==> config.mk <==
export PLATFORM = ihp-sg13g2
export DESIGN_NAME = mips_multicycle_core
export DESIGN_NICKNAME = d
export VERILOG_FILES = /design/src/rtl/mips_pkg.sv /design/src/rtl/mips_multicycle_core_regfile.sv /design/src/rtl/mips_multicycle_core.sv
export SDC_FILE = /design/constraint.sdc
export NUM_CORES = 2
export LEC_CHECK = 0
export ABC_CLOCK_PERIOD_IN_PS = 4050
export BUFFER_PORTS_ARGS = -buffer_cell sg13g2_buf_2
export CAP_MARGIN = 20
export CORE_AREA = 20 20 503 457
export DETAILED_ROUTE_END_ITERATION = 10
export DIE_AREA = 0 0 523 477
export GPL_TIMING_DRIVEN = 1
export MAX_ROUTING_LAYER = Metal4
export PLACE_DENSITY = 0.83
export SETUP_SLACK_MARGIN = 0.3
export SLEW_MARGIN = 25
export SYNTH_ARGS = -nofsm -noshare
export SYNTH_HDL_FRONTEND = slang
export SYNTH_SLANG_ARGS = --single-unit
==> constraint.sdc <==
create_clock -name clk -period 4.05 [get_ports clk]
set_clock_uncertainty 0.15 [all_clocks]
set_input_delay 0.2025 -clock clk [delete_from_list [all_inputs] [get_ports clk]]
set_output_delay 0.2025 -clock clk [all_outputs]
set_load 0.005 [all_outputs]
==> src/rtl/mips_pkg.sv <==
// Shared definitions for the multi-cycle MIPS core.
// Contents: opcode/funct codes, FSM state and ALU operation enums, and
// helpers for sign extension, legality and R-type funct decode.
package mips_pkg;

  localparam logic [5:0] OP_RTYPE = 6'h00;
  localparam logic [5:0] OP_J     = 6'h02;
  localparam logic [5:0] OP_BEQ   = 6'h04;
  localparam logic [5:0] OP_BNE   = 6'h05;
  localparam logic [5:0] OP_ADDI  = 6'h08;
  localparam logic [5:0] OP_LW    = 6'h23;
  localparam logic [5:0] OP_SW    = 6'h2B;

  localparam logic [5:0] FN_ADD = 6'h20;
  localparam logic [5:0] FN_SUB = 6'h22;
  localparam logic [5:0] FN_AND = 6'h24;
  localparam logic [5:0] FN_OR  = 6'h25;
  localparam logic [5:0] FN_SLT = 6'h2A;

  typedef enum logic [2:0] {
    BOOT   = 3'd0,
    FETCH  = 3'd1,
    DECODE = 3'd2,
    EXEC   = 3'd3,
    MEM    = 3'd4,
    WB     = 3'd5,
    TRAP   = 3'd6
  } state_t;

  typedef enum logic [2:0] {
    ALU_ADD = 3'd0,
    ALU_SUB = 3'd1,
    ALU_AND = 3'd2,
    ALU_OR  = 3'd3,
    ALU_SLT = 3'd4
  } alu_op_t;

  function automatic logic [31:0] sext16(input logic [15:0] imm);
    sext16 = {{16{imm[15]}}, imm};
  endfunction

  // True for every opcode (and R-type funct) the core can execute.
  function automatic logic is_legal(input logic [5:0] op, input logic [5:0] fn);
    case (op)
      OP_RTYPE: begin
        case (fn)
          FN_ADD, FN_SUB, FN_AND, FN_OR, FN_SLT: is_legal = 1'b1;
          default:                               is_legal = 1'b0;
        endcase
      end
      OP_J, OP_BEQ, OP_BNE, OP_ADDI, OP_LW, OP_SW: is_legal = 1'b1;
      default:                                     is_legal = 1'b0;
    endcase
  endfunction

  function automatic alu_op_t funct_to_alu(input logic [5:0] fn);
    case (fn)
      FN_SUB:  funct_to_alu = ALU_SUB;
      FN_AND:  funct_to_alu = ALU_AND;
      FN_OR:   funct_to_alu = ALU_OR;
      FN_SLT:  funct_to_alu = ALU_SLT;
      default: funct_to_alu = ALU_ADD;
    endcase
  endfunction

endpackage

==> src/rtl/mips_multicycle_core_regfile.sv <==
// 32x32 register file: two combinational read ports, one write port.
// Ports: clk, rst (async active-low, clears all registers), we/waddr/wdata
// write port, raddr_a/rdata_a and raddr_b/rdata_b read ports.
// Register 0 always reads as zero; writes to it are dropped.
module mips_regfile (
  input  logic        clk,
  input  logic        rst,
  input  logic        we,
  input  logic [4:0]  waddr,
  input  logic [31:0] wdata,
  input  logic [4:0]  raddr_a,
  output logic [31:0] rdata_a,
  input  logic [4:0]  raddr_b,
  output logic [31:0] rdata_b
);

  logic [31:0] regs [32];

  // Register write on the clock edge; a same-cycle read sees the old value.
  always_ff @(posedge clk or negedge rst) begin
    if (!rst) begin
      for (int i = 0; i < 32; i++) begin
        regs[i] <= 32'd0;
      end
    end else if (we && (waddr != 5'd0)) begin
      regs[waddr] <= wdata;
    end
  end

  assign rdata_a = (raddr_a == 5'd0) ? 32'd0 : regs[raddr_a];
  assign rdata_b = (raddr_b == 5'd0) ? 32'd0 : regs[raddr_b];

endmodule

==> src/rtl/mips_multicycle_core.sv <==
// Multi-cycle MIPS core with one shared req/ready memory port.
// Ports: clk, rst (async active-low), clr (sync restart, registers kept);
// memory port mem_req/mem_we/mem_addr/mem_wdata out, mem_rdata/mem_ready in;
// status pc_out, retire (one pulse per instruction), trap (sticky).
// All memory-port outputs are registers written by the FSM, so none of them
// depend combinationally on mem_ready.
module mips_multicycle_core
  import mips_pkg::*;
#(
  parameter int                ADDR_W   = 32,
  parameter logic [ADDR_W-1:0] RESET_PC = {ADDR_W{1'b0}}
) (
  input  logic              clk,
  input  logic              rst,
  input  logic              clr,
  output logic              mem_req,
  output logic              mem_we,
  output logic [ADDR_W-1:0] mem_addr,
  output logic [31:0]       mem_wdata,
  input  logic [31:0]       mem_rdata,
  input  logic              mem_ready,
  output logic [ADDR_W-1:0] pc_out,
  output logic              retire,
  output logic              trap
);

  localparam logic [ADDR_W-1:0] PC_STEP = ADDR_W'(3'd4);

  state_t            state;
  logic [ADDR_W-1:0] pc;
  logic [31:0]       ir, a, b, alu_out, mdr;

  logic [5:0]  opcode, fn;
  logic [4:0]  rs, rt, rd;
  logic [31:0] imm_ext, pc32, jump_target, alu_b, alu_res, rf_a, rf_b, rf_wdata;
  logic [4:0]  rf_waddr;
  logic        rf_we;
  alu_op_t     alu_op;
  logic [ADDR_W-1:0] exec_pc;

  assign opcode      = ir[31:26];
  assign rs          = ir[25:21];
  assign rt          = ir[20:16];
  assign rd          = ir[15:11];
  assign fn          = ir[5:0];
  assign imm_ext     = sext16(ir[15:0]);
  assign pc32        = 32'(pc);
  // Jump keeps the top nibble of the already-incremented PC.
  assign jump_target = {pc32[31:28], ir[25:0], 2'b00};
  assign pc_out      = pc;

  mips_regfile u_regfile (
    .clk     (clk),
    .rst     (rst),
    .we      (rf_we),
    .waddr   (rf_waddr),
    .wdata   (rf_wdata),
    .raddr_a (rs),
    .rdata_a (rf_a),
    .raddr_b (rt),
    .rdata_b (rf_b)
  );

  // Inline ALU: R-type uses funct and B, everything else adds the immediate.
  always_comb begin
    alu_op = ALU_ADD;
    alu_b  = imm_ext;
    if (opcode == OP_RTYPE) begin
      alu_op = funct_to_alu(fn);
      alu_b  = b;
    end else begin
      alu_op = ALU_ADD;
      alu_b  = imm_ext;
    end
    case (alu_op)
      ALU_ADD: alu_res = a + alu_b;
      ALU_SUB: alu_res = a - alu_b;
      ALU_AND: alu_res = a & alu_b;
      ALU_OR:  alu_res = a | alu_b;
      ALU_SLT: alu_res = {31'd0, ($signed(a) < $signed(alu_b))};
      default: alu_res = a + alu_b;
    endcase
  end

  // PC chosen by a control-transfer instruction in EXEC.
  always_comb begin
    exec_pc = pc;
    case (opcode)
      OP_BEQ: if (a == b) exec_pc = alu_out[ADDR_W-1:0]; else exec_pc = pc;
      OP_BNE: if (a != b) exec_pc = alu_out[ADDR_W-1:0]; else exec_pc = pc;
      OP_J:   exec_pc = jump_target[ADDR_W-1:0];
      default: exec_pc = pc;
    endcase
  end

  // Register-file write port, active only in WB.
  always_comb begin
    rf_we    = (state == WB);
    rf_waddr = (opcode == OP_RTYPE) ? rd : rt;
    rf_wdata = (opcode == OP_LW) ? mdr : alu_out;
  end

  // Main FSM with registered memory-port and status outputs.
  always_ff @(posedge clk or negedge rst) begin
    if (!rst) begin
      state     <= BOOT;
      pc        <= RESET_PC;
      ir        <= 32'd0;
      a         <= 32'd0;
      b         <= 32'd0;
      alu_out   <= 32'd0;
      mdr       <= 32'd0;
      mem_req   <= 1'b0;
      mem_we    <= 1'b0;
      mem_addr  <= {ADDR_W{1'b0}};
      mem_wdata <= 32'd0;
      retire    <= 1'b0;
      trap      <= 1'b0;
    end else begin
      retire <= 1'b0;
      if (clr) begin
        // Restart drops any outstanding request; FETCH re-issues it next cycle.
        state    <= FETCH;
        pc       <= RESET_PC;
        mem_req  <= 1'b0;
        mem_we   <= 1'b0;
        mem_addr <= RESET_PC;
        trap     <= 1'b0;
      end else begin
        case (state)
          BOOT: begin
            state    <= FETCH;
            mem_req  <= 1'b1;
            mem_we   <= 1'b0;
            mem_addr <= pc;
          end
          FETCH: begin
            if (!mem_req) begin
              mem_req  <= 1'b1;
              mem_we   <= 1'b0;
              mem_addr <= pc;
            end else if (mem_ready) begin
              ir      <= mem_rdata;
              pc      <= pc + PC_STEP;
              mem_req <= 1'b0;
              state   <= DECODE;
            end
          end
          DECODE: begin
            a       <= rf_a;
            b       <= rf_b;
            alu_out <= pc32 + (imm_ext << 2);
            if (is_legal(opcode, fn)) begin
              state <= EXEC;
            end else begin
              state <= TRAP;
              trap  <= 1'b1;
            end
          end
          EXEC: begin
            case (opcode)
              OP_LW, OP_SW: begin
                alu_out <= alu_res;
                if (alu_res[1:0] != 2'b00) begin
                  state <= TRAP;
                  trap  <= 1'b1;
                end else begin
                  state     <= MEM;
                  mem_req   <= 1'b1;
                  mem_we    <= (opcode == OP_SW);
                  mem_addr  <= alu_res[ADDR_W-1:0];
                  mem_wdata <= b;
                end
              end
              OP_BEQ, OP_BNE, OP_J: begin
                pc       <= exec_pc;
                mem_addr <= exec_pc;
                mem_req  <= 1'b1;
                mem_we   <= 1'b0;
                retire   <= 1'b1;
                state    <= FETCH;
              end
              default: begin
                alu_out <= alu_res;
                state   <= WB;
              end
            endcase
          end
          MEM: begin
            if (mem_ready) begin
              if (mem_we) begin
                retire   <= 1'b1;
                state    <= FETCH;
                mem_req  <= 1'b1;
                mem_we   <= 1'b0;
                mem_addr <= pc;
              end else begin
                mdr     <= mem_rdata;
                mem_req <= 1'b0;
                state   <= WB;
              end
            end
          end
          WB: begin
            retire   <= 1'b1;
            state    <= FETCH;
            mem_req  <= 1'b1;
            mem_we   <= 1'b0;
            mem_addr <= pc;
          end
          TRAP: begin
            mem_req <= 1'b0;
            trap    <= 1'b1;
          end
          default: begin
            state   <= TRAP;
            mem_req <= 1'b0;
            trap    <= 1'b1;
          end
        endcase
      end
    end
  end

endmodule

==> flow_metrics.tcl <==
set metrics [dict create \
    core_sq_um 207900 \
    grt_pass1_wl_microns 512400 \
    crit_start "ir[28]$_DFFE_PN0P_" \
    hold_viol 0 \
    cap_violations 0 \
    slew_headroom_pct 62.56 \
    cts_tree "done" \
    r2r_end "u_regfile.regs[723]$_DFFE_PN0P_" \
    cellLeakagePower_uw 5.057 \
    post-place-ws_ns -0.2465 \
    taps 0 \
    finalCriticalPeriod_ns 3.807 \
    route.metal4.wl_microns 40680 \
    r2r_setup_slack_ns 0.24 \
    drc 0 \
    power.density_nw_per_um2 410.8 \
    setup_tns_ns 0 \
    tightestPinTransition_ns 0.9389 \
    area_delta_synth_final_pct 10.51 \
    totalWireLength_microns 354600 \
    syn_nets 7224 \
    drt_iter0_drc 7624 \
    rows 114 \
    vias_per_cell 8.396 \
    clk_pin_slew_worst_paths_ns 0.03 \
    r2r_start "ir[28]$_DFFE_PN0P_" \
    violations "max-fanout violations" \
    drv_fanout 1 \
    antenna_found_initial 0 \
    gr-total-overflow 0 \
    status "finished with violations" \
    rsz0062_at_grt "true" \
    critPathRequiredTime_ns 4.19 \
    fill_cells 8454 \
    ys_types 39 \
    drt-pass1-iter-count 6 \
    final_cell_count_no_fill 7939 \
    nets 7973 \
    grt.total_usage_pct 24.14 \
    cp-endpoint "u_regfile.regs[723]$_DFFE_PN0P_" \
    drive_gt1_share_pct 5.908 \
    globalplace.congestion 0.7838 \
    io_pins 136 \
    htreeDepth 5 \
    die_y_microns 477 \
    min_path_type "flip-flop to flip-flop" \
    dp.cells 7630 \
    wirelength_metal2_microns 158200 \
    critPathLaunchType "flip-flop" \
    hold_slack_ns 0.1385 \
    vias 66650 \
    setup_slack_ns 0.2426 \
    fmax_mhz 262.6 \
    r2r_cells 16 \
    clkLatencyLatePin_ns 0.43 \
    cp.arrival_ns 3.95 \
    clk_path_buf_depth 4 \
    crit_type "flip-flop to flip-flop" \
    grt_max_degree 17 \
    drtAntennaViolNets 0 \
    worstPathMaxFanout 8 \
    start_util_pct 63.13 \
    ir_drop_mv 9.811 \
    synthFlopType "dfrbpq_1" \
    wl_per_cell_microns 44.67 \
    dieWidth_microns 523 \
    crit_path_end_kind "flip-flop" \
    grt_pass1_vias 61780 \
    post-dp-hpwl_microns 259300 \
    dieArea_sq_um 249500 \
    setup_viol 0 \
    dr_wl_metal3_microns 155800 \
    period_share_pct 94.01 \
    post_synth_inst_count 7188 \
    clock-sinks 1255 \
    drv_slew 0 \
    antenna_cells 0 \
    ys_warn_count 1 \
    syn_avg_cell_area_sq_um 18.26 \
    port_buffers 135 \
    ys_seq_area_share_pct 46.85 \
    numCtsBuffers 206 \
    synth_area_sq_um 131200 \
    ys_seq_elements 1255 \
    cts-root-buf "buf_16" \
]
## power breakdown
part / switching [uW] / internal [uW]
sequential: 2850 / 22700
combinational: 11600 / 11000
clock: 3950 / 7510
## cells in the final DEF (no fill, tap or decap), types with 2 or more instances in the layout
cell and n:
and2_1 41, inv_1 151, buf_16 209, or4_1 9, a21oi_1 808, nand3b_1 14, a22oi_1 141, nor4_1 35
a21oi_2 10, dlygate4sd3_1 35, nand3_1 89, a221oi_1 64, a21o_1 65, buf_2 215, or2_1 21, nor2_1 687
buf_8 8, xnor2_1 92, or3_2 2, nand2b_1 88, buf_1 1186, or3_1 8, o21ai_1 887, nand4_1 31
mux2_1 207, nand2_2 3, nor3_1 62, dfrbpq_1 1254, buf_4 14, and4_1 4, mux4_1 560, nor3_2 2
and3_1 20, nand2_1 768, nor2b_1 88, xor2_1 55
## metal layers
layer   vias to the layer above  share of wire (%)  track usage [%]
Metal1                    28650                  -                -
Metal2                    32390                 45            42.50
Metal3                     5608                 44            27.47
Metal4                        0                 11            1.666
Metal5                        -                  0                -
## state kept, by name (all words and copies together) (netlist names), 3 cells and up
name,cells
b,32
alu_out,32
pc_out,32
a,32
mem_addr,32
ir,32
u_regfile.regs,992
mem_wdata,32
state,3
mdr,32
## worst min path at each step
stage,start,end,slack (ns),depth (start not counted)
finish,trap$_DFFE_PN0P_,trap$_DFFE_PN0P_,0.14,2
detailed placement,mem_addr[4]$_DFFE_PN0P_,mem_addr[4]$_DFFE_PN0P_,0.13,2
floorplan,alu_out[8]$_DFFE_PN0P_,alu_out[8]$_DFFE_PN0P_,0.12,2
global placement,a[11]$_DFFE_PN0P_,a[11]$_DFFE_PN0P_,0.13,2
global route,mem_rdata[23],ir[23]$_DFFE_PN0P_,0.11,3
CTS,mem_rdata[23],ir[23]$_DFFE_PN0P_,0.11,3
## cell type report
type | instances | area [sq um] | share of cell area (%)
Clock buffer | 209 | 9480 | 6.537
Clock inverter | 1 | 5.443 | 0.003753
Inverter | 151 | 823.7 | 0.5680
Multi-Input combinational cell | 4865 | 61720 | 42.56
Sequential cell | 1255 | 61480 | 42.39
Timing Repair Buffer | 1458 | 11520 | 7.944
## logic make-up (layout without fill, tap and decap cells)
family | after synthesis | in the layout | share of synthesized area (%)
AND/OR/NAND/NOR | 1975 | 1975 | 11.93
buffers and inverters | 1068 | 1819 | 6.141
XOR/XNOR | 147 | 147 | 1.626
AO/OA/AOI/OAI | 1976 | 1976 | 14.33
multiplexers | 767 | 767 | 19.12
flip-flops | 1255 | 1255 | 46.85
## repair_timing
action | 4_1_cts | 5_1_grt
setup buffers | 14 | 50
resized for setup | 7 | 21
endpoints found under the setup margin | 65 | 138
hold endpoints to repair | 81 | 0
hold buffers | 35 | 0
pin swaps | 8 | 25
## through the flow
stage	total power, uW	instance area, sq um	utilization, %
2_1_floorplan	40640	131200	-
3_3_place_gp	45790	134400	64.64
3_5_place_dp	46590	134400	64.64
4_1_cts	58360	144600	69.54
5_1_grt	61060	145000	69.77
6_report	59580	145000	69.77
## cell usage after synthesis, types with 11 or more instances
cell type  count  area (sq um)
dfrbpq_1    1255         61480
o21ai_1      887          8047
buf_1        837          6075
a21oi_1      811          7357
nand2_1      769          5581
nor2_1       687          4986
mux4_1       560         21340
mux2_1       207          3756
inv_1        150         816.5
a22oi_1      141          1530
xnor2_1       92          1335
nand3_1       89         807.4
nand2b_1      88         798.3
nor2b_1       88         798.3
a21o_1        66         838.3
a221oi_1      64         929.0
nor3_1        62         562.5
xor2_1        55         798.3
and2_1        41         372.0
buf_2         41         372.0
nor4_1        35         381.0
nand4_1       31         337.5
buf_4         24         348.4
or2_1         21         190.5
and3_1        20         254.0
nand3b_1      14         177.8
buf_8         11         259.5
## worst max-delay path, stage by stage (launching register included)
cell	delay (ns)
dfrbpq_1	0.22
nor3_2	0.24
buf_1	0.22
nand2_2	0.16
buf_1	0.22
buf_1	0.20
buf_1	0.18
nand2_1	0.07
o21ai_1	0.08
or2_1	0.19
nand2b_1	0.17
nor2_1	0.53
buf_1	0.38
buf_1	0.22
buf_1	0.26
nor2_1	0.10
a21oi_1	0.08
Note: power is estimated with default switching activity, not from simulation.
